The PDK used here is IHP SG13G2 with a modified .lib file: the timing, capacitance and power values were changed, while the .lef, .gds and wire RC files are unchanged. All results below are for the modified .lib, and differ from what the original PDK gives.

### src/rtl/bcd_convert_arbiter_pkg.sv
// Shared definitions for the BCD conversion arbiter: FSM state type,
// BCD output width helper and the double-dabble add-3 threshold.
package bcd_pkg;

  typedef enum logic [1:0] {
    IDLE  = 2'd0,
    SHIFT = 2'd1,
    DONE  = 2'd2
  } state_t;

  // Digits with this value or more get +3 before each shift.
  localparam logic [3:0] ADD3_THRESHOLD = 4'd5;

  // BCD width needed to hold 2^(4*n)-1 without overflow.
  function automatic int unsigned bcd_size(input int unsigned n);
    if (n < 5) begin
      return (n + 1) * 4;
    end else if (n < 10) begin
      return (n + 2) * 4;
    end else begin
      return (n + 3) * 4;
    end
  endfunction

endpackage

### src/rtl/bcd_convert_arbiter_dabble_step.sv
// One double-dabble iteration: correct every BCD digit >= 5 by adding 3,
// then shift the concatenation {bcd, bin} left by one bit.
module bcd_dabble_step
  import bcd_pkg::*;
#(
  parameter  int NIBBLE_SIZE = 2,
  localparam int W           = 4 * NIBBLE_SIZE,
  localparam int BCD_SIZE    = int'(bcd_size(NIBBLE_SIZE))
) (
  input  logic [BCD_SIZE-1:0] i_bcd,
  input  logic [W-1:0]        i_bin,
  output logic [BCD_SIZE-1:0] o_bcd,
  output logic [W-1:0]        o_bin
);

  logic [BCD_SIZE-1:0] w_corr;

  // Per-digit add-3 correction ahead of the shift.
  always_comb begin
    w_corr = i_bcd;
    for (int unsigned d = 0; d < BCD_SIZE / 4; d++) begin
      if (i_bcd[4*d +: 4] >= ADD3_THRESHOLD) begin
        w_corr[4*d +: 4] = i_bcd[4*d +: 4] + 4'd3;
      end
    end
  end

  assign o_bcd = {w_corr[BCD_SIZE-2:0], i_bin[W-1]};
  assign o_bin = {i_bin[W-2:0], 1'b0};

endmodule

### src/rtl/bcd_convert_arbiter.sv
// Two-requester arbiter sharing one sequential binary-to-BCD converter.
// Requester A: score display, requester B: cursor/status display.
// Optional macro BCDARB_ROUND_ROBIN_EN: round-robin tie breaking
// (otherwise A always wins a tie).
module bcd_convert_arbiter
  import bcd_pkg::*;
#(
  parameter  int NIBBLE_SIZE = 2,
  localparam int W           = 4 * NIBBLE_SIZE,
  localparam int BCD_SIZE    = int'(bcd_size(NIBBLE_SIZE))
) (
  input  logic                clk,
  input  logic                reset,
  input  logic                reqA,
  input  logic [W-1:0]        hexA,
  input  logic                reqB,
  input  logic [W-1:0]        hexB,
  output logic                busy,
  output logic                doneA,
  output logic                doneB,
  output logic [BCD_SIZE-1:0] bcdValue
);

  localparam int COUNT_W = $clog2(W + 1);

  state_t              r_state;
  logic [W-1:0]        r_bin;
  logic [BCD_SIZE-1:0] r_bcd;
  logic [COUNT_W-1:0]  r_count;
  logic                r_owner_b;
  logic                r_busy;
  logic                r_doneA;
  logic                r_doneB;
  logic [BCD_SIZE-1:0] r_bcd_value;

  logic                w_accept;
  logic                w_grant_b;
  logic [BCD_SIZE-1:0] w_bcd_next;
  logic [W-1:0]        w_bin_next;

  assign w_accept = reqA | reqB;

`ifdef BCDARB_ROUND_ROBIN_EN
  logic r_last_b;

  // On a tie the requester not served last wins.
  always_comb begin
    w_grant_b = reqB & (~reqA | ~r_last_b);
  end

  // Last-served pointer; starts at B so A takes the first tie.
  always_ff @(posedge clk) begin
    if (reset) begin
      r_last_b <= 1'b1;
    end else if (r_state == IDLE && w_accept) begin
      r_last_b <= w_grant_b;
    end
  end
`else
  // Fixed priority: A always wins a tie.
  always_comb begin
    w_grant_b = reqB & ~reqA;
  end
`endif

  bcd_dabble_step #(
    .NIBBLE_SIZE (NIBBLE_SIZE)
  ) u_step (
    .i_bcd (r_bcd),
    .i_bin (r_bin),
    .o_bcd (w_bcd_next),
    .o_bin (w_bin_next)
  );

  // Conversion FSM: accept in IDLE, W shift edges, one-cycle DONE.
  always_ff @(posedge clk) begin
    if (reset) begin
      r_state     <= IDLE;
      r_bin       <= '0;
      r_bcd       <= '0;
      r_count     <= '0;
      r_owner_b   <= 1'b0;
      r_busy      <= 1'b0;
      r_doneA     <= 1'b0;
      r_doneB     <= 1'b0;
      r_bcd_value <= '0;
    end else begin
      r_doneA <= 1'b0;
      r_doneB <= 1'b0;
      unique case (r_state)
        IDLE: begin
          if (w_accept) begin
            r_bin     <= w_grant_b ? hexB : hexA;
            r_bcd     <= '0;
            r_count   <= COUNT_W'(W);
            r_owner_b <= w_grant_b;
            r_busy    <= 1'b1;
            r_state   <= SHIFT;
          end
        end
        SHIFT: begin
          r_bcd   <= w_bcd_next;
          r_bin   <= w_bin_next;
          r_count <= r_count - 1'b1;
          if (r_count == COUNT_W'(1)) begin
            r_bcd_value <= w_bcd_next;
            r_doneA     <= ~r_owner_b;
            r_doneB     <= r_owner_b;
            r_state     <= DONE;
          end
        end
        DONE: begin
          r_busy  <= 1'b0;
          r_state <= IDLE;
        end
        default: begin
          r_busy  <= 1'b0;
          r_state <= IDLE;
        end
      endcase
    end
  end

  assign busy     = r_busy;
  assign doneA    = r_doneA;
  assign doneB    = r_doneB;
  assign bcdValue = r_bcd_value;

endmodule

### config.mk
export PLATFORM = ihp-sg13g2
export DESIGN_NAME = bcd_convert_arbiter
export DESIGN_NICKNAME = d
export VERILOG_FILES = /design/src/rtl/bcd_convert_arbiter_pkg.sv /design/src/rtl/bcd_convert_arbiter_dabble_step.sv /design/src/rtl/bcd_convert_arbiter.sv
export SDC_FILE = /design/constraint.sdc
export NUM_CORES = 1
export LEC_CHECK = 0
export BUFFER_PORTS_ARGS = -buffer_cell sg13g2_buf_2
export CORE_MARGIN = 20
export CORE_UTILIZATION = 55
export CTS_BUF_LIST = sg13g2_buf_16
export DETAILED_ROUTE_END_ITERATION = 7
export LIB_FILES = /design/modified/sg13g2_stdcell_typ_1p20V_25C.lib
export PLACE_DENSITY = 0.79
export SLEW_MARGIN = 30
export SYNTH_ARGS = -nofsm -noshare
export SYNTH_HDL_FRONTEND = slang
export SYNTH_SLANG_ARGS = --single-unit
export TNS_END_PERCENT = 1
### constraint.sdc
create_clock -name clk -period 2.4 [get_ports clk]
set_clock_uncertainty 0.15 [all_clocks]
set_input_delay 0 -clock clk [delete_from_list [all_inputs] [get_ports clk]]
set_output_delay 0 -clock clk [all_outputs]
set_load 0.005 [all_outputs]
### ihp-sg13g2_excerpts/config.mk
# From ihp-sg13g2/config.mk (excerpt)
# The design's config.mk overrides what is set with ?=.
export DONT_USE_CELLS += \
sg13g2_lgcp_1 \
sg13g2_sighold \
sg13g2_slgcp_1 \
sg13g2_dfrbp_2
export CORE_MARGIN ?= 17.5
export PLACE_DENSITY ?= 0.65
export MIN_ROUTING_LAYER    ?= Metal2
export MAX_ROUTING_LAYER    ?= Metal5
### ihp-sg13g2_excerpts/tech.lef
# From ihp-sg13g2/lef/sg13g2_tech.lef (excerpt)
LAYER Metal1
  TYPE ROUTING ;
  DIRECTION HORIZONTAL ;
  PITCH 0.42 ;
  WIDTH 0.16 ;
END Metal1
LAYER Metal2
  TYPE ROUTING ;
  DIRECTION VERTICAL ;
  PITCH 0.48 ;
  WIDTH 0.20 ;
END Metal2
LAYER Metal3
  TYPE ROUTING ;
  DIRECTION HORIZONTAL ;
  PITCH 0.42 ;
  WIDTH 0.20 ;
END Metal3
LAYER Metal4
  TYPE ROUTING ;
  DIRECTION VERTICAL ;
  PITCH 0.48 ;
  WIDTH 0.20 ;
END Metal4
LAYER Metal5
  TYPE ROUTING ;
  DIRECTION HORIZONTAL ;
  PITCH 0.42 ;
  WIDTH 0.20 ;
END Metal5
# From ihp-sg13g2/lef/sg13g2_stdcell.lef (excerpt)
SITE CoreSite
  CLASS CORE ;
  SIZE 0.48 BY 3.78 ;
END CoreSite
### ihp-sg13g2_excerpts/setRC.tcl
# From ihp-sg13g2/setRC.tcl (excerpt)
# Resistance in kohm and capacitance in pF, per um of wire. Final timing uses extracted values instead.
set_layer_rc -layer Metal2 -resistance 2.53519E-03 -capacitance 1.69121E-04
set_layer_rc -layer Metal3 -resistance 1.54329E-03 -capacitance 1.82832E-04
set_layer_rc -layer Metal4 -resistance 6.31424E-04 -capacitance 1.66454E-04
set_layer_rc -layer Metal5 -resistance 6.84051E-04 -capacitance 8.57431E-05
set_wire_rc -signal -resistance 2.07259E-03 -capacitance 1.73072E-04
set_wire_rc -clock -resistance 2.48603E-03 -capacitance 1.44812E-04
### ihp-sg13g2_excerpts/modified/cells.lib
/* modified .lib: these are not the original PDK's values */
/* An excerpt, not the whole library; the values are the modified ones that the flow read. It holds,
   for a selection of cell families, the type with the most total area after synthesis of the first
   run. Some cells of the worst setup path after layout of the first run are included. Delay tables
   are given for some arcs of that path, cut to the rows and columns near its slews and loads. Of an
   arc's conditions, only those that set its delay on the path are kept. Further tables are
   examples, with their first few index points only. Other cells, attributes and tables are omitted.
   */
/* /design/modified/sg13g2_stdcell_typ_1p20V_25C.lib (modified) */
library (sg13g2_stdcell_typ_1p20V_25C) {
  delay_model : table_lookup;
  capacitive_load_unit (1,pf);
  leakage_power_unit : "1pW";
  time_unit : "1ns";
  voltage_unit : "1V";
  nom_voltage : 1.2;
  power_lut_template (POWER_7x7ds1) {
    variable_1 : input_transition_time;
    variable_2 : total_output_net_capacitance;
  }
  lu_table_template (TIMING_DELAY_7x7ds1) {
    variable_1 : input_net_transition;
    variable_2 : total_output_net_capacitance;
  }
  power_lut_template (passive_POWER_7x1ds1) {
    variable_1 : input_transition_time;
  }
  cell (sg13g2_a221oi_1) {
    area : 14.5152;
    pin (Y) {
      direction : "output";
      function : "!((A1*A2)+(B1*B2)+C1)";
      max_capacitance : 0.3;
      timing () {
        related_pin : "A1";
        timing_sense : negative_unate;
        timing_type : combinational;
        when : "(A2 * !B1 * !B2 * !C1)";
        cell_fall (TIMING_DELAY_7x7ds1) {
          index_1 ("0.174, 0.3294, 0.6408");
          index_2 ("0.001, 0.0234");
          values ( \
            "0.151938, 0.315549", \
            "0.200347, 0.400551", \
            "0.268706, 0.529641" \
          );
        }
      }
    }
    pin (A1) {
      direction : "input";
      capacitance : 0.00293688;
    }
    pin (A2) {
      direction : "input";
      capacitance : 0.00297245;
    }
    pin (B1) {
      direction : "input";
      capacitance : 0.00289528;
    }
    pin (B2) {
      direction : "input";
      capacitance : 0.00299038;
    }
    pin (C1) {
      direction : "input";
      capacitance : 0.00282734;
    }
  }
  cell (sg13g2_a22oi_1) {
    area : 10.8486;
    cell_leakage_power : 115.258;
    pin (Y) {
      direction : "output";
      function : "!((A1*A2)+(B1*B2))";
      max_capacitance : 0.3;
    }
    pin (A1) {
      direction : "input";
      capacitance : 0.00307257;
    }
    pin (A2) {
      direction : "input";
      capacitance : 0.00306473;
    }
    pin (B1) {
      direction : "input";
      capacitance : 0.00300749;
    }
    pin (B2) {
      direction : "input";
      capacitance : 0.00298524;
    }
  }
  cell (sg13g2_and2_1) {
    area : 9.072;
    cell_leakage_power : 122.473;
    pin (X) {
      direction : "output";
      function : "(A*B)";
      max_capacitance : 0.3;
      timing () {
        related_pin : "A";
        timing_sense : positive_unate;
        timing_type : combinational;
        cell_rise (TIMING_DELAY_7x7ds1) {
          index_1 ("0.0186, 0.0966, 0.174");
          index_2 ("0.001, 0.0234, 0.039");
          values ( \
            "0.0841978, 0.171554, 0.227057", \
            "0.125079, 0.213671, 0.269077", \
            "0.151906, 0.241548, 0.297241" \
          );
        }
      }
    }
    pin (A) {
      direction : "input";
      capacitance : 0.00343246;
    }
    pin (B) {
      direction : "input";
      capacitance : 0.00342376;
    }
  }
  cell (sg13g2_buf_1) {
    area : 7.2576;
    pin (X) {
      direction : "output";
      function : "A";
      max_capacitance : 0.3;
      timing () {
        related_pin : "A";
        timing_sense : positive_unate;
        timing_type : combinational;
        cell_rise (TIMING_DELAY_7x7ds1) {
          index_1 ("0.0966, 0.174, 0.3294");
          index_2 ("0.0234, 0.039");
          values ( \
            "0.247718, 0.320172", \
            "0.283493, 0.355809", \
            "0.336489, 0.408669" \
          );
        }
      }
    }
    pin (A) {
      direction : "input";
      capacitance : 0.00203705;
    }
  }
  cell (sg13g2_buf_8) {
    area : 23.5872;
    cell_leakage_power : 782.74;
    pin (X) {
      direction : "output";
      function : "A";
      max_capacitance : 2.4;
    }
    pin (A) {
      direction : "input";
      capacitance : 0.0077092;
    }
  }
  cell (sg13g2_dfrbpq_1) {
    area : 48.9888;
    cell_leakage_power : 500.306;
    pin (Q) {
      direction : "output";
      function : "IQ";
      max_capacitance : 0.3;
      timing () {
        related_pin : "CLK";
        timing_sense : non_unate;
        timing_type : rising_edge;
        cell_fall (TIMING_DELAY_7x7ds1) {
          index_1 ("0.0186, 0.0966");
          index_2 ("0.001, 0.0234");
          values ( \
            "0.141942, 0.192389", \
            "0.176542, 0.227105" \
          );
        }
      }
    }
    pin (CLK) {
      direction : "input";
      capacitance : 0.0026312;
      internal_power () {
        rise_power (passive_POWER_7x1ds1) {
          index_1 ("0.0186, 0.0966, 0.174");
          values ( \
            "0.0104945, 0.0101275, 0.0101526" \
          );
        }
      }
    }
    pin (D) {
      direction : "input";
      capacitance : 0.00134864;
    }
    pin (RESET_B) {
      direction : "input";
      capacitance : 0.00483233;
    }
    ff (IQ,IQN) {
      clear : "RESET_B'";
      clocked_on : "CLK";
      next_state : "D";
    }
  }
  cell (sg13g2_dlygate4sd3_1) {
    area : 16.3296;
    pin (X) {
      direction : "output";
      function : "A";
      max_capacitance : 0.3;
      timing () {
        related_pin : "A";
        timing_sense : positive_unate;
        timing_type : combinational;
        cell_fall (TIMING_DELAY_7x7ds1) {
          index_1 ("0.0966, 0.174");
          index_2 ("0.001, 0.0234, 0.039");
          values ( \
            "0.667444, 0.797087, 0.861756", \
            "0.727442, 0.857189, 0.922824" \
          );
        }
      }
    }
    pin (A) {
      direction : "input";
      capacitance : 0.00135158;
    }
  }
  cell (sg13g2_inv_1) {
    area : 5.4432;
    cell_leakage_power : 38.432;
    pin (Y) {
      direction : "output";
      function : "!(A)";
      max_capacitance : 0.3;
      timing () {
        related_pin : "A";
        timing_sense : negative_unate;
        timing_type : combinational;
        cell_rise (TIMING_DELAY_7x7ds1) {
          index_1 ("0.0186, 0.0966");
          index_2 ("0.001, 0.0234");
          values ( \
            "0.0333148, 0.137533", \
            "0.0645301, 0.206354" \
          );
        }
      }
    }
    pin (A) {
      direction : "input";
      capacitance : 0.0030395;
    }
  }
  cell (sg13g2_mux2_1) {
    area : 18.144;
    cell_leakage_power : 192.144;
    pin (X) {
      direction : "output";
      function : "(!S*A0)+(S*A1)";
      max_capacitance : 0.3;
      timing () {
        related_pin : "A0";
        timing_sense : positive_unate;
        timing_type : combinational;
        cell_rise (TIMING_DELAY_7x7ds1) {
          index_1 ("0.0186, 0.0966, 0.174");
          index_2 ("0.001, 0.0234");
          values ( \
            "0.0785401, 0.148746", \
            "0.113845, 0.184382", \
            "0.13787, 0.209294" \
          );
        }
      }
    }
    pin (A0) {
      direction : "input";
      capacitance : 0.00294738;
    }
    pin (A1) {
      direction : "input";
      capacitance : 0.00305769;
    }
    pin (S) {
      direction : "input";
      capacitance : 0.00535333;
    }
  }
  cell (sg13g2_nand2_1) {
    area : 7.2576;
    cell_leakage_power : 51.9972;
    pin (Y) {
      direction : "output";
      function : "!(A*B)";
      max_capacitance : 0.3;
      timing () {
        related_pin : "A";
        timing_sense : negative_unate;
        timing_type : combinational;
        cell_rise (TIMING_DELAY_7x7ds1) {
          index_1 ("0.0186, 0.0966, 0.174");
          index_2 ("0.001, 0.0234");
          values ( \
            "0.0399837, 0.152874", \
            "0.0769219, 0.227943", \
            "0.0953556, 0.287422" \
          );
        }
      }
    }
    pin (A) {
      direction : "input";
      capacitance : 0.00308795;
    }
    pin (B) {
      direction : "input";
      capacitance : 0.00318659;
    }
  }
  cell (sg13g2_nor2_1) {
    area : 7.2576;
    cell_leakage_power : 66.3388;
    pin (Y) {
      direction : "output";
      function : "!(A+B)";
      max_capacitance : 0.3;
      timing () {
        related_pin : "A";
        timing_sense : negative_unate;
        timing_type : combinational;
        cell_rise (TIMING_DELAY_7x7ds1) {
          index_1 ("0.0186, 0.0966, 0.174");
          index_2 ("0.001, 0.0234, 0.039");
          values ( \
            "0.0578881, 0.238625, 0.36252", \
            "0.0905426, 0.281575, 0.405887", \
            "0.108286, 0.31905, 0.444948" \
          );
        }
      }
      internal_power () {
        related_pin : "B";
        rise_power (POWER_7x7ds1) {
          index_1 ("0.0186, 0.0966");
          index_2 ("0.001, 0.0234, 0.039");
          values ( \
            "0.00186792, 0.00221729, 0.00221939", \
            "0.00179816, 0.00200548, 0.00203518" \
          );
        }
      }
    }
    pin (A) {
      direction : "input";
      capacitance : 0.00334475;
    }
    pin (B) {
      direction : "input";
      capacitance : 0.00321097;
    }
  }
  cell (sg13g2_o21ai_1) {
    area : 9.072;
    cell_leakage_power : 73.4512;
    pin (Y) {
      direction : "output";
      function : "!((A1+A2)*B1)";
      max_capacitance : 0.3;
      timing () {
        related_pin : "A1";
        timing_sense : negative_unate;
        timing_type : combinational;
        cell_rise (TIMING_DELAY_7x7ds1) {
          index_1 ("0.0186, 0.0966, 0.174");
          index_2 ("0.001, 0.0234, 0.039");
          values ( \
            "0.0935781, 0.313078, 0.463378", \
            "0.133488, 0.358445, 0.509141", \
            "0.159438, 0.397271, 0.548519" \
          );
        }
      }
      internal_power () {
        related_pin : "B1";
        rise_power (POWER_7x7ds1) {
          index_1 ("0.0186, 0.0966");
          index_2 ("0.001, 0.0234");
          values ( \
            "0.00139817, 0.00182217", \
            "0.00127155, 0.00162731" \
          );
        }
      }
    }
    pin (A1) {
      direction : "input";
      capacitance : 0.00310183;
    }
    pin (A2) {
      direction : "input";
      capacitance : 0.00307335;
    }
    pin (B1) {
      direction : "input";
      capacitance : 0.00295286;
    }
  }
  cell (sg13g2_or2_1) {
    area : 9.072;
    cell_leakage_power : 88.4691;
    pin (X) {
      direction : "output";
      function : "(A+B)";
      max_capacitance : 0.3;
      timing () {
        related_pin : "A";
        timing_sense : positive_unate;
        timing_type : combinational;
        cell_rise (TIMING_DELAY_7x7ds1) {
          index_1 ("0.0186, 0.0966");
          index_2 ("0.001, 0.0234");
          values ( \
            "0.0783497, 0.170054", \
            "0.130007, 0.222439" \
          );
        }
      }
    }
    pin (A) {
      direction : "input";
      capacitance : 0.00251812;
    }
    pin (B) {
      direction : "input";
      capacitance : 0.00234306;
    }
  }
  cell (sg13g2_tiehi) {
    area : 7.2576;
    cell_leakage_power : 52.2595;
    pin (L_HI) {
      direction : "output";
      function : "1";
    }
  }
  cell (sg13g2_xnor2_1) {
    area : 14.5152;
    cell_leakage_power : 111.017;
    pin (Y) {
      direction : "output";
      function : "!(A^B)";
      max_capacitance : 0.3;
      timing () {
        related_pin : "A";
        timing_sense : non_unate;
        timing_type : combinational;
        cell_rise (TIMING_DELAY_7x7ds1) {
          index_1 ("0.0186, 0.0966");
          index_2 ("0.001, 0.0234, 0.039");
          values ( \
            "0.0750666, 0.257253, 0.381359", \
            "0.113074, 0.301645, 0.426253" \
          );
        }
      }
    }
    pin (A) {
      direction : "input";
      capacitance : 0.00635262;
    }
    pin (B) {
      direction : "input";
      capacitance : 0.00574979;
    }
  }
}
Results with the modified .lib:
=== Word-level counts from Yosys, hierarchy flattened ===
Cells that the tools add are included.

* Add/subtract/negate cells: 4
* $lt $le $gt $ge: 3
* Equality and inequality tests: 4
* Muxes and demuxes: 15
* Bitwise logic cells: 6
* Reductions and logical operators: 8

{| class="wikitable"
|+ Operator list
! cell !! count
|-
| 12-bit case mux with 2 select lines || 1
|-
| 8-bit two-way mux || 2
|-
| 8-bit case mux with 2 select lines || 1
|-
| 4-bit by 3-bit greater-or-equal comparator with 1-bit output, second input constant || 3
|-
| 12-bit two-way mux || 1
|-
| 4-bit two-way mux || 3
|-
| 2-bit AND reduction || 5
|-
| 4-bit by 2-bit adder with 4-bit output, second input constant || 2
|-
| 4-bit case mux with 2 select lines || 1
|-
| 4-bit by 1-bit equality test with 1-bit output, second input constant || 1
|-
| 2-bit two-way mux || 2
|-
| 2-bit inequality test, second input constant || 2
|-
| 1-bit NOT || 4
|-
| 2-bit case mux with 2 select lines || 1
|-
| 4-bit by 1-bit subtractor with 4-bit output, second input constant || 1
|-
| 3-bit by 2-bit adder with 3-bit output, second input constant || 1
|-
| 3-bit two-way mux || 1
|-
| 3-bit OR reduction || 1
|-
| 2-bit by 1-bit equality test with 1-bit output, second input constant || 1
|-
| 2-bit logical NOT || 1
|-
| 1-bit case mux with 2 select lines || 1
|-
| 2-bit nonzero test || 1
|-
| 1-bit AND || 1
|-
| 1-bit two-way mux || 1
|-
| 1-bit bitwise OR || 1
|}

* Register bits after elaboration: 42
* Bits of input ports: 20
* Output and inout bits: 15
* Logic and storage cells: 49

=== Longest topological paths before layout ===
Gate-level depths: netlist of the first run.

* Depth after elaboration: 5
* Gate-level depth with buffers: 6
* Depth with buffers taken out: 4

=== By module ===
Synthesis of the first run repeated with hierarchy kept, for this count alone.

* Cell total of the unflattened synthesis: 247
* Area, all modules: 3,991.2 um2

{| class="wikitable"
|+ By module, submodules not included
! module !! instances !! cells each !! area an instance (um2) !! sequential area each (um2)
|-
| bcd_convert_arbiter || 1 || 202 || 3,572.1 || 2,057.5
|-
| bcd_dabble_step || 1 || 45 || 419.1 || 0.0
|}

=== Worst setup path after synthesis of the first run ===
No wires, ideal clock.

* Path kind: flip-flop to flip-flop
* Start point: register r_state[1]
* End point: register r_bcd_value[3], in the netlist bcdValue[3]
* Setup time: 117 ps
* Arrival time: 1,278 ps
* Required time: 2,133 ps
* Slack: 855 ps
* Cell stages (with the launch flop): 7
* Buffers on the path: 2
* Clock period less this slack: 1,545 ps
* Path through: dfrbpq_1 > nand2b_2 > buf_8 > or4_1 > buf_8 > nor3_2 > nor3_2

* Word-level cells in the longest chain between the ends: 2

{| class="wikitable"
|+ Ends and longest elaborated chain
! item !! RTL line !! RTL
|-
| start, declared || bcd_convert_arbiter.sv:26 || <nowiki>state_t r_state;</nowiki>
|-
| start signal, assigned || bcd_convert_arbiter.sv:78 || <nowiki>r_state <= IDLE;</nowiki>
|-
| start signal, assigned || bcd_convert_arbiter.sv:98 || <nowiki>r_state <= SHIFT;</nowiki>
|-
| start signal, assigned || bcd_convert_arbiter.sv:109 || <nowiki>r_state <= DONE;</nowiki>
|-
| 2-bit by 1-bit equality test with 1-bit output || bcd_convert_arbiter.sv:90 || <nowiki>unique case (r_state)</nowiki>
|-
| 2-bit AND reduction (no source line) || - ||
|-
| end signal, assigned || bcd_convert_arbiter.sv:106 || <nowiki>r_bcd_value <= w_bcd_next;</nowiki>
|-
| end, declared || bcd_convert_arbiter.sv:34 || <nowiki>logic [BCD_SIZE-1:0] r_bcd_value;</nowiki>
|}

No other way between the ends.
A chain may end at the register's enable or synchronous reset.

=== Final worst setup path of the first run ===
* Start point: register r_state[1]
* End point: register r_bin[2]

* Word-level cells in the longest chain between the ends: 3
* Elaborated cells between the ends (all ways): 6
* Those cells by class: eq/ne: 2; mux: 1; reduce/logical: 3

{| class="wikitable"
|+ Ends and longest elaborated chain
! item !! RTL line !! RTL
|-
| 2-bit by 1-bit equality test with 1-bit output / 2-bit logical NOT (equally long branches) || bcd_convert_arbiter.sv:90 ||
|-
| 2-bit nonzero test (no source line) / 2-bit inequality test (equally long branches) || - ||
|-
| 2-bit AND reduction (no source line) || - ||
|-
| end signal, assigned || bcd_convert_arbiter.sv:93 || <nowiki>r_bin <= w_grant_b ? hexB : hexA;</nowiki>
|-
| end signal, assigned || bcd_convert_arbiter.sv:103 || <nowiki>r_bin <= w_bin_next;</nowiki>
|-
| end, declared || bcd_convert_arbiter.sv:27 || <nowiki>logic [W-1:0] r_bin;</nowiki>
|}

Several ways; a longest one is shown, not always the timed one.

=== Cells and area after synthesis of the first run, for the excerpt's cell types ===
{| class="wikitable"
|+ Cells by type
! cell !! count !! area of all instances (um2)
|-
| dfrbpq_1 || 42 || 2,057.5
|-
| o21ai_1 || 28 || 254.0
|-
| nor2_1 || 24 || 174.2
|-
| nand2_1 || 20 || 145.2
|-
| a22oi_1 || 13 || 141.0
|-
| a221oi_1 || 7 || 101.6
|-
| buf_8 || 4 || 94.3
|-
| or2_1 || 10 || 90.7
|-
| inv_1 || 11 || 59.9
|-
| and2_1 || 6 || 54.4
|-
| xnor2_1 || 3 || 43.5
|-
| mux2_1 || 1 || 18.1
|-
| buf_1 || 2 || 14.5
|-
| tiehi || 1 || 7.3
|-
| other types (20) || 65 || 694.9
|-
| total || 237 || 3,951.3
|}

=== Worst setup path after layout of the first run, arc by arc ===
Loads are pin plus wire capacitance. Wire resistance can move a delay away from a plain table lookup.

* Path kind: flip-flop to flip-flop
* Launch clock arrival: 0.2769 ns

{| class="wikitable"
|+ Arc by arc
! cell !! arc !! edges !! wire delay to the input (ns) !! slew at the input (ns) !! load (pF) !! arc delay (ns) !! arrival at the output (ns)
|-
| dfrbpq_1 || CLK -> Q || rise -> fall || 0.0000 || 0.0385 || 0.0224 || 0.1988 || 0.4757
|-
| inv_1 || A -> Y || fall -> rise || 0.0004 || 0.0703 || 0.0212 || 0.1703 || 0.6464
|-
| buf_1 || A -> X || rise -> rise || 0.0002 || 0.1632 || 0.0361 || 0.3372 || 0.9837
|-
| a221oi_1 || A1 -> Y || rise -> fall || 0.0006 || 0.2539 || 0.0031 || 0.1941 || 1.1783
|-
| dlygate4sd3_1 || A -> X || fall -> fall || 0.0000 || 0.1480 || 0.0042 || 0.7260 || 1.9044
|-
| o21ai_1 || A1 -> Y || fall -> rise || 0.0000 || 0.0669 || 0.0032 || 0.1399 || 2.0443
|}

* Arrival time: 2.0443 ns
* Required time: 2.4011 ns
* Slack: 0.3568 ns

Results with the modified .lib:
==> metrics.txt, run 1 <==
FP Rows 21; first-pass GRT wire length 11700 microns; r2r worst-path depth 5; Yosys reg bits 42; Sequential Power Share 53.0%; IO Pins 35; area grow syn2layout 30.3%; # fillers 295; crit-path cells inv_1, buf_1, a221oi_1, dlygate4sd3_1, o21ai_1; Initial DRC Count 117; max-fanout violation count 0; # setup viols final 0; Critical Path Fanout Max 8; Synthesis Warnings 1; Yosys cell types 34; buffers and inverters on the worst path 3; clock share of power 39.8%; WP depth 5; dpl hpwl 5440 microns; Worst Setup End Kind register; tapcell count 0; Lkg Pwr 0.123 uW; die span in y 125 microns; area leader, netlist dfrbpq_1; Metal4 usage 0%; GP Congestion 0.543; total track usage 6.75%; Setup crit start r_state[1]$_SDFFE_PP0P_; post-synthesis cell area 3950 sq um; Longest Clk Path Bufs 2; Comb pwr share 7.2%; syn_area_per_cell 16.7 sq um; relative max-transition margin 79.6%; status finished clean; TNS Setup 0 ns; Die X 125 microns; Diodes inserted 0; R2R Path Start r_state[1]$_SDFFE_PP0P_; H-tree depth 3; ranking of synthesized cells by area dfrbpq_1 52%, o21ai_1 6.4%, nor2_1 4.4%; crit path DAT 2.04 ns; dpl cells 317; Final period util 85.1%; cell class contributing the biggest share of worst-path delay buffers and inverters; Port Buffers 34; leading cell types in the layout, fill and taps excluded 42 x dfrbpq_1, 42 x tiehi, 35 x buf_2, 28 x o21ai_1, 24 x nor2_1; max-cap viol count 0; Critical R2R Capture r_bin[2]$_SDFFE_PP0P_; CTS root buffer buf_16; grt Metal2 use 18.5%; initial antenna violation count 0; DR vias 1883; switching share of power 16.9%; Hold WC Path Type in -> reg; fmax 489 MHz; worst setup path class reg -> reg; Via density 5.47; critical path endpoint r_bin[2]$_SDFFE_PP0P_; share of cells above drive strength 1 16.0%; core box area 6710 sq um; Syn Inst Count 237; die area 15600 sq um; reg2reg setup slack 0.36 ns; clock-pin slew on the worst setup and hold paths 0.04 ns; Worst-Margin Slew 0.511 ns; Power Density 349 nW/um^2; CTS tree built; register area share after synthesis 52.1%; ANT nets after route 0; Pint 1490 uW; Starting Density 58.9%; wire length per cell 21.3 microns; CTS sink count 42; IR drop worst, VDD 3.95 mV; WL final 7320 microns; CP Data Required Time 2.40 ns; top cell type's share of synthesized area 52.1%; TritonRoute pass-1 iters 4; largest net degree at the start of global routing 9; DRC viols 0; NumNets Final 360; Startpoint Class register; Final Max Tran Viols 0; busiest grt layer Metal2; worst min-delay path startpoint hexA[3]; net switching power 303 uW; RSZ-0062 raised after global routing no; CTS Buf Count 9; slowest CP cell dlygate4sd3_1; Metal3 GRT Util 9.58%; worst-skew pair later-pin latency 0.28 ns; vias in the first global route 1849; post_cts resized 0; slowest stage delay, CP 0.73 ns; final std cells w/o fill 344; min cycle time layout 2.04 ns; GR Overflow Total 0; Fin. Hold Viols 0
==> power by group through the flow <==
stage,combinational (uW),clock (uW),sequential [uW]
after floorplan,86.4,0,959
after global placement,112,0,963
after detailed placement,113,0,964
after CTS,128,725,952
after global routing,145,749,955
final,130,715,952
==> synth_stat cells (all sizes together) <==
cell and n:
dfrbpq 42, o21ai 28, nor2 25, nand2 21, a21oi 14, a22oi 13, nor3 13, buf 12
inv 11, or2 10, nor2b 8, a221oi 7, nand3 7, and2 6, nand2b 6, xnor2 3
nor4 2, xor2 2, a21o 1, and3 1, mux2 1, nand4 1, or3 1, or4 1
tiehi 1
==> layer usage <==
| layer | share of wire, % | wire (microns) | up-vias |
|---|---|---|---|
| Metal2 | 57 | 4170 | 826 |
| Metal3 | 41 | 3010 | 31 |
| Metal5 | 0.014 | 1 | - |
| Metal1 | - | - | 1024 |
| Metal4 | 1.8 | 132 | 2 |
==> registers in the layout, summed over array words and instances, names as in the netlist <==
| register | flops |
|---|---|
| r_count | 4 |
| busy | 1 |
| r_bcd | 12 |
| r_state | 2 |
| doneB | 1 |
| doneA | 1 |
| bcdValue | 12 |
| r_owner_b | 1 |
| r_bin | 8 |
==> worst min-delay path by stage <==
stage	cells after the start	to	slack [ns]
2_1_floorplan	0	doneA	-0.007
3_3_place_gp	1	doneB	0.11
3_5_place_dp	1	doneB	0.12
4_1_cts	4	r_bin[3]$_SDFFE_PP0P_	0.005
5_1_grt	4	r_bin[3]$_SDFFE_PP0P_	0.03
6_report	4	r_bin[3]$_SDFFE_PP0P_	0.02
==> cells by family (layout without fill, tap and decap cells) <==
family | count (synthesis) | in the layout | synth area share [%]
AO/OA/AOI/OAI | 63 | 63 | 16.1
XOR/XNOR | 5 | 5 | 1.84
buffers and inverters | 23 | 89 | 5.79
flip-flops | 42 | 42 | 52.1
multiplexers | 1 | 1 | 0.459
other | 1 | 42 | 0.184
AND/OR/NAND/NOR | 102 | 102 | 23.6
==> metrics by stage <==
stage               worst slack [ns]  cell area, sq um  util [%]  power, uW  hold WS (ns)
floorplan                      0.855              4250         -       1050      -0.00731
global placement               0.655              4510      67.3       1080         0.106
detailed placement             0.534              4510      67.3       1080         0.118
CTS                            0.390              5150      76.8       1810       0.00527
global route                   0.215              5150      76.8       1850        0.0259
finish                         0.357              5150      76.8       1800        0.0165
==> repair_timing <==
action                    4_1_cts  5_1_grt
hold endpoints to repair       10        0
hold buffers                   12        0
setup buffers                   0        0
==> layout make-up <==
type                    instances  area [sq um]  share of cell area (%)
flip-flops and latches         42          2060                    39.9
multi-input cells             171          1660                    32.2
repair buffers                 63           630                    12.2
clock buffers                   9           408                    7.93
tie cells                      42           305                    5.92
inverters                      11          59.9                    1.16
clock inverters                 6          32.7                   0.634
==> worst register-to-register path, delay by kind of cell, from the launching register on <==
family	cells	stage delay (ns)
DFF	1	0.20
AOI/OAI and AO/OA	2	0.33
buffers and inverters	3	1.24
Power figures use the tool's default switching activity.
==> run 2, diff against run 1 <==
--- a/config.mk
+++ b/config.mk
@@ -6,7 +6,6 @@
 export NUM_CORES = 1
 export LEC_CHECK = 0
 export BUFFER_PORTS_ARGS = -buffer_cell sg13g2_buf_2
-export CORE_MARGIN = 20
 export CORE_UTILIZATION = 55
 export CTS_BUF_LIST = sg13g2_buf_16
 export DETAILED_ROUTE_END_ITERATION = 7
Results with the modified .lib:
==> run 2 against run 1 <==
Against the previous run: setup slack improved by 0.0081 ns; cell count is 0.29% higher; count of clock-buffer cells in the layout did not move; combinational power is essentially flat; largest power group unchanged; sequential power about the same; sequential cell count unchanged.
==> metrics.txt, run 2 (synthesized netlist as in run 1, its figures left out) <==
worst-skew pair later-pin latency 0.28 ns (about the same); Util after Layout 73.5% (-3.3 points); CTS sink count 42 (unchanged); Diodes inserted 0 (unchanged); Final Max Tran Viols 0 (unchanged); vias in the first global route 1868 (+1.0%); H-tree depth 3 (unchanged); dpl hpwl 5220 microns (-4.0%); TNS Setup 0 ns (unchanged); relative max-transition margin 80.1% (+0.49 points); TritonRoute pass-1 iters 4 (unchanged); Lkg Pwr 0.140 uW (+14%); Hold WC Path Type in -> reg; Worst Setup End Kind register; DR WL Metal4 279 microns (+110%); Initial DRC Count 146 (+25%); first-pass GRT wire length 11500 microns (-1.7%); RSZ-0062 raised after global routing no; CTS root buffer buf_16; reg2reg setup slack 0.36 ns (about the same); Setup crit start r_state[1]$_SDFFE_PP0P_; Via density 5.56 (+1.6%); worst min-delay path startpoint hexA[1]; dpl cells 317 (unchanged); Longest Clk Path Bufs 2 (unchanged); Critical Path Fanout Max 8 (unchanged); core box area 7030 sq um (+4.8%); DR vias 1919 (+1.9%); wire length per cell 20.5 microns (-3.6%); die area 14300 sq um (-7.9%); ANT nets after route 0 (unchanged); total track usage 7.24% (+0.49 points); max-fanout violation count 0 (unchanged); CTS tree built; fmax 491 MHz (+0.40%); final std cells w/o fill 345 (+0.29%); Starting Density 56.2% (-2.7 points); Die X 120 microns (-4.0%); area grow syn2layout 30.7%; Fin. Hold Viols 0 (unchanged); # setup viols final 0 (unchanged); share of cells above drive strength 1 15.7% (-0.34 points); WL Metal2 3930 microns (-5.8%); Port Buffers 34 (unchanged); worst setup path class reg -> reg; GR Overflow Total 0 (unchanged); IR drop worst, VDD 2.71 mV (-31%); post_cts resized 0 (unchanged); IO Pins 35 (unchanged); leading cell types in the layout, fill and taps excluded 42 x dfrbpq_1, 42 x tiehi, 34 x buf_2, 28 x o21ai_1, 24 x nor2_1; min cycle time layout 2.04 ns (-0.00808 ns); Final Cell Area 5170 sq um (+0.28%); largest net degree at the start of global routing 9 (unchanged); DRC viols 0 (unchanged); clock-pin slew on the worst setup and hold paths 0.04 ns (about the same); initial antenna violation count 0 (unchanged); status finished clean; slowest CP cell dlygate4sd3_1; Startpoint Class register; Fin Hold WS 0.0108 ns (-0.00564 ns); dpl cell area 4510 sq um (about the same); max-cap viol count 0 (unchanged); crit-path cells inv_1, buf_1, a221oi_1, dlygate4sd3_1, o21ai_1; Power Density 347 nW/um^2 (-0.45%); slowest stage delay, CP 0.73 ns (about the same); CTS Buf Count 9 (unchanged); CP Data Required Time 2.40 ns (about the same); GP Congestion 0.512 (-5.8%); NumNets Final 361 (+0.28%); Worst-Margin Slew 0.499 ns (-0.0122 ns); critical path endpoint r_bin[3]$_SDFFE_PP0P_; R2R Path Start r_state[1]$_SDFFE_PP0P_; tapcell count 0 (unchanged); WL final 7080 microns (-3.3%); die span in y 120 microns (-4.0%); Final period util 84.8% (-0.34 points); r2r worst-path depth 5 (unchanged); FP Rows 22 (+4.8%); Critical R2R Capture r_bin[3]$_SDFFE_PP0P_; Metal3 wire len 2840 microns (-5.8%); crit path DAT 2.04 ns (about the same)
[run 2: changes by cell type in the layout (fill, tap and decap cells not counted), sizes merged]
| cell | change |
|---|---|
| dlygate4sd3 | +1 |
[run 2: metal layers]
layer	track usage, %	part of all wire (%)	vias to the layer above
Metal4	0	3.9	2
Metal1	-	-	1028
Metal5	0	0.40	-
Metal2	19.9	56	849
Metal3	10.2	40	40
[run 2: power by group]
group	internal [uW]	switching, uW
logic	62.3	69.5
clock network	496	214
registers	936	15.8
total	1500	299
[run 2: how the worst min path moves through the flow]
stage	end	slack, ns	depth (start not counted)
floorplan	doneA	-0.007	0
global placement	doneB	0.11	1
detailed placement	doneB	0.10	1
CTS	r_bin[1]$_SDFFE_PP0P_	0.01	4
global route	r_bin[7]$_SDFFE_PP0P_	0.03	4
finish	r_bin[1]$_SDFFE_PP0P_	0.01	4
[run 2: final cells by class]
class,count,area [sq um]
clock buffer,9,408
clock inverter,6,32.7
fill,320,1860
inverter,11,59.9
multi-input combinational,171,1660
sequential,42,2060
tie,42,305
timing repair buffer,64,644
[run 2: worst max-delay path: cells and delay by family, from the launching register on]
family | cells | cell delay (ns)
AOI/OAI and AO/OA | 2 | 0.34
DFF | 1 | 0.20
buffers and inverters | 3 | 1.21
[run 2: per-stage QoR]
step	setup slack, ns	total power [uW]
floorplan	0.855	1050
finish	0.365	1790
detailed placement	0.455	1080
global placement	0.573	1070
global route	0.190	1850
CTS	0.390	1800
[run 2: repair_timing]
action / 4_1_cts / 5_1_grt
setup buffers: 0 / 0
endpoints found under the setup margin: 0 / 0
endpoints found under the hold margin: 8 / 0
hold buffers: 13 / 0
==> run 3, diff against run 2 <==
--- a/config.mk
+++ b/config.mk
@@ -5,12 +5,13 @@
 export SDC_FILE = /design/constraint.sdc
 export NUM_CORES = 1
 export LEC_CHECK = 0
+export ABC_AREA = 1
 export BUFFER_PORTS_ARGS = -buffer_cell sg13g2_buf_2
 export CORE_UTILIZATION = 55
 export CTS_BUF_LIST = sg13g2_buf_16
 export DETAILED_ROUTE_END_ITERATION = 7
 export LIB_FILES = /design/modified/sg13g2_stdcell_typ_1p20V_25C.lib
-export PLACE_DENSITY = 0.79
+export PLACE_DENSITY = 0.8
 export SLEW_MARGIN = 30
 export SYNTH_ARGS = -nofsm -noshare
 export SYNTH_HDL_FRONTEND = slang
==> constraint.sdc (replaced) <==
create_clock -name clk -period 2 [get_ports clk]
set_clock_uncertainty 0.15 [all_clocks]
set_input_delay 0 -clock clk [delete_from_list [all_inputs] [get_ports clk]]
set_output_delay 0 -clock clk [all_outputs]
set_load 0.005 [all_outputs]
Results with the modified .lib:
==> run 3 against run 2 <==
Against the previous run: maximum frequency rose by 15%; synthesized area shrank 4.4%; register-to-register slack got worse by 0.13 ns; sequential power increased by 20%; via count is 5.7% lower; cell count grew 1.4%; non-clock buffer count decreased by 6; critical path type unchanged.
==> metrics.txt, run 3 <==
status finished clean; final std cells w/o fill 350 (+1.4%); CTS tree built; CP Data Required Time 2.02 ns (-0.38 ns); area leader, netlist dfrbpq_1; H-tree depth 3 (unchanged); Post-CTS Setup Bufs 0 (unchanged); clock-pin slew on the worst setup and hold paths 0.04 ns (about the same); RSZ-0062 raised after global routing no; Longest Clk Path Bufs 2 (unchanged); DR WL Metal4 118 microns (-58%); Fin. Hold Viols 0 (unchanged); largest net degree at the start of global routing 9 (unchanged); synth cell count leaders 42 x dfrbpq_1, 39 x nor2_1, 33 x a21oi_1; tapcell count 0 (unchanged); max-fanout violation count 0 (unchanged); IO Pins 35 (unchanged); Compound-Gate Fraction of Synth Area 16.3% (+0.17 points); leading cell types in the layout, fill and taps excluded 42 x dfrbpq_1, 42 x tiehi, 39 x nor2_1, 35 x buf_2, 33 x a21oi_1; Die X 118 microns (-1.6%); # setup viols final 0 (unchanged); Critical R2R Capture bcdValue[6]$_SDFFE_PP0P_; r2r worst-path depth 7 (+2); count leader, synth dfrbpq_1; GR Overflow Total 0 (unchanged); Hold WC Path Type in -> reg; dpl hpwl 5230 microns (+0.27%); GP Congestion 0.523 (+2.2%); TritonRoute pass-1 iters 4 (unchanged); register area share after synthesis 54.5% (+2.4 points); post-synthesis cell area 3780 sq um (-4.4%); ranking of synthesized cells by area dfrbpq_1 54%, a21oi_1 7.9%, nor2_1 7.5%; CP most frequent cell buf_1; wire length per cell 18.7 microns (-8.7%); buffers and inverters on the worst path 3 (unchanged); Initial DRC Count 59 (-60%); dpl cells 331 (+4.4%); Lkg Pwr 0.121 uW (-14%); worst-skew pair later-pin latency 0.28 ns (about the same); Yosys cell types 26 (-24%); NumNets Final 366 (+1.4%); DRC viols 0 (unchanged); Synthesis Warnings 1 (unchanged); Final Max Tran Viols 0 (unchanged); slowest CP cell buf_1; Final period util 88.3% (+3.5 points); max-cap viol count 0 (unchanged); ANT nets after route 0 (unchanged); CTS root buffer buf_16; Synth Flop Type dfrbpq_1; XOR/XNOR Fraction of Synth Area 1.15% (-0.68 points); Metal3 wire len 2760 microns (-2.6%); post-synthesis mux area share 0.480% (+0.021 points); area grow syn2layout 31.4%; top cell type's share of synthesized area 54.5% (+2.4 points); reg2reg setup slack 0.23 ns (-0.13 ns); min cycle time layout 1.77 ns (-0.270 ns); Critical Path Fanout Max 8 (unchanged); vias in the first global route 1911 (+2.3%); Startpoint Class register; Port Buffers 34 (unchanged); Yosys reg bits 42 (unchanged); crit path DAT 1.78 ns (-0.26 ns); largest family of logic cells by synthesized area simple AND/OR/NAND/NOR gates; Diodes inserted 0 (unchanged); hold endpoint r_bin[0]$_SDFFE_PP0P_; R2R Path Start r_state[0]$_SDFFE_PP0P_; Via density 5.17 (-7.0%); TNS Setup 0 ns (unchanged); WL final 6560 microns (-7.3%); core box area 6550 sq um (-6.7%); initial antenna violation count 0 (unchanged); worst setup path class reg -> reg; cell class contributing the biggest share of worst-path delay simple AND/OR/NAND/NOR gates; total track usage 6.98% (-0.26 points); worst hold stages 4 (unchanged); Worst-Margin Slew 0.413 ns (-0.0860 ns); relative max-transition margin 83.5% (+3.4 points); worst min-delay path startpoint hexB[0]; first-pass GRT wire length 11000 microns (-4.5%); CTS Buf Count 9 (unchanged); Worst Setup End Kind register; crit-path cells inv_1, nor2_2, nand2_2, buf_1, buf_1, nor3_1, nor2_1; syn_area_per_cell 15.4 sq um (-7.5%); CTS sink count 42 (unchanged); fmax 566 MHz (+15%); Starting Density 57.6% (+1.4 points); die area 13900 sq um (-3.1%); share of cells above drive strength 1 14.6% (-1.1 points); FP Rows 21 (-4.5%); Syn Inst Count 245 (+3.4%); WL Metal2 3670 microns (-6.5%); IR drop worst, VDD 5.62 mV (+110%); DR vias 1810 (-5.7%); slowest stage delay, CP 0.28 ns (-0.45 ns); die span in y 118 microns (-1.6%); simple-gate share of the synthesized area 21.8% (-1.7 points); Power Density 427 nW/um^2 (+23%)
==> run 3: layer usage <==
metal	GRT usage, %	vias up	share of wire, %
Metal5	0	-	0
Metal4	0.376	0	1.8
Metal3	10.8	17	42
Metal2	17.7	777	56
Metal1	-	1016	-
==> run 3: report_power, final <==
part	internal, uW	switching [uW]
logic	52.9	81.2
clock network	596	253
registers	1120	16.7
total	1770	350
==> run 3: worst max-delay path by stage <==
stage                                       start                        end  slack, ns  cells past startpoint
after floorplan           r_count[0]$_SDFFE_PP0P_  bcdValue[10]$_SDFFE_PP0P_       0.45                      6
after global placement    r_state[0]$_SDFFE_PP0P_   bcdValue[6]$_SDFFE_PP0P_       0.31                      7
after detailed placement  r_state[0]$_SDFFE_PP0P_   bcdValue[6]$_SDFFE_PP0P_       0.27                      7
after CTS                 r_state[0]$_SDFFE_PP0P_   bcdValue[6]$_SDFFE_PP0P_       0.26                      7
after global routing      r_state[0]$_SDFFE_PP0P_      r_bin[5]$_SDFFE_PP0P_       0.14                      7
final                     r_state[0]$_SDFFE_PP0P_   bcdValue[6]$_SDFFE_PP0P_       0.23                      7
==> run 3: cell type report <==
type                            count  area (sq um)
Tie cell                           42           305
Clock inverter                      6          32.7
Clock buffer                        9           408
Fill cell                         299          1590
Multi-Input combinational cell    168          1500
Sequential cell                    42          2060
Inverter                           25           140
Timing Repair Buffer               58           521
==> run 3: cells by family after synthesis <==
family / Yosys count
AO/OA/AOI/OAI: 65
buffers and inverters: 34
multiplexers: 1
AND/OR/NAND/NOR: 99
other: 1
XOR/XNOR: 3
flip-flops: 42
==> run 3: stage by stage <==
step	worst slack [ns]	util, %	instance area, sq um	power [uW]	hold WS (ns)
after floorplan	0.446	-	4080	1230	-0.00731
after detailed placement	0.266	68.0	4460	1280	0.0613
after CTS	0.256	75.7	4960	2130	0.00542
after global routing	0.145	75.7	4960	2190	0.0272
final	0.235	75.7	4960	2120	0.00967
after global placement	0.312	68.0	4460	1270	0.0683
==> run 3: what timing repair did <==
item / CTS / global route
hold buffers: 4 / 0
resized for setup: 0 / 0
endpoints found under the hold margin: 4 / 0
==> run 3: worst min-delay path: stages <==
cell and delay, ns:
buf_2 0.09, and2_1 0.10, o21ai_1 0.11, a21oi_1 0.09
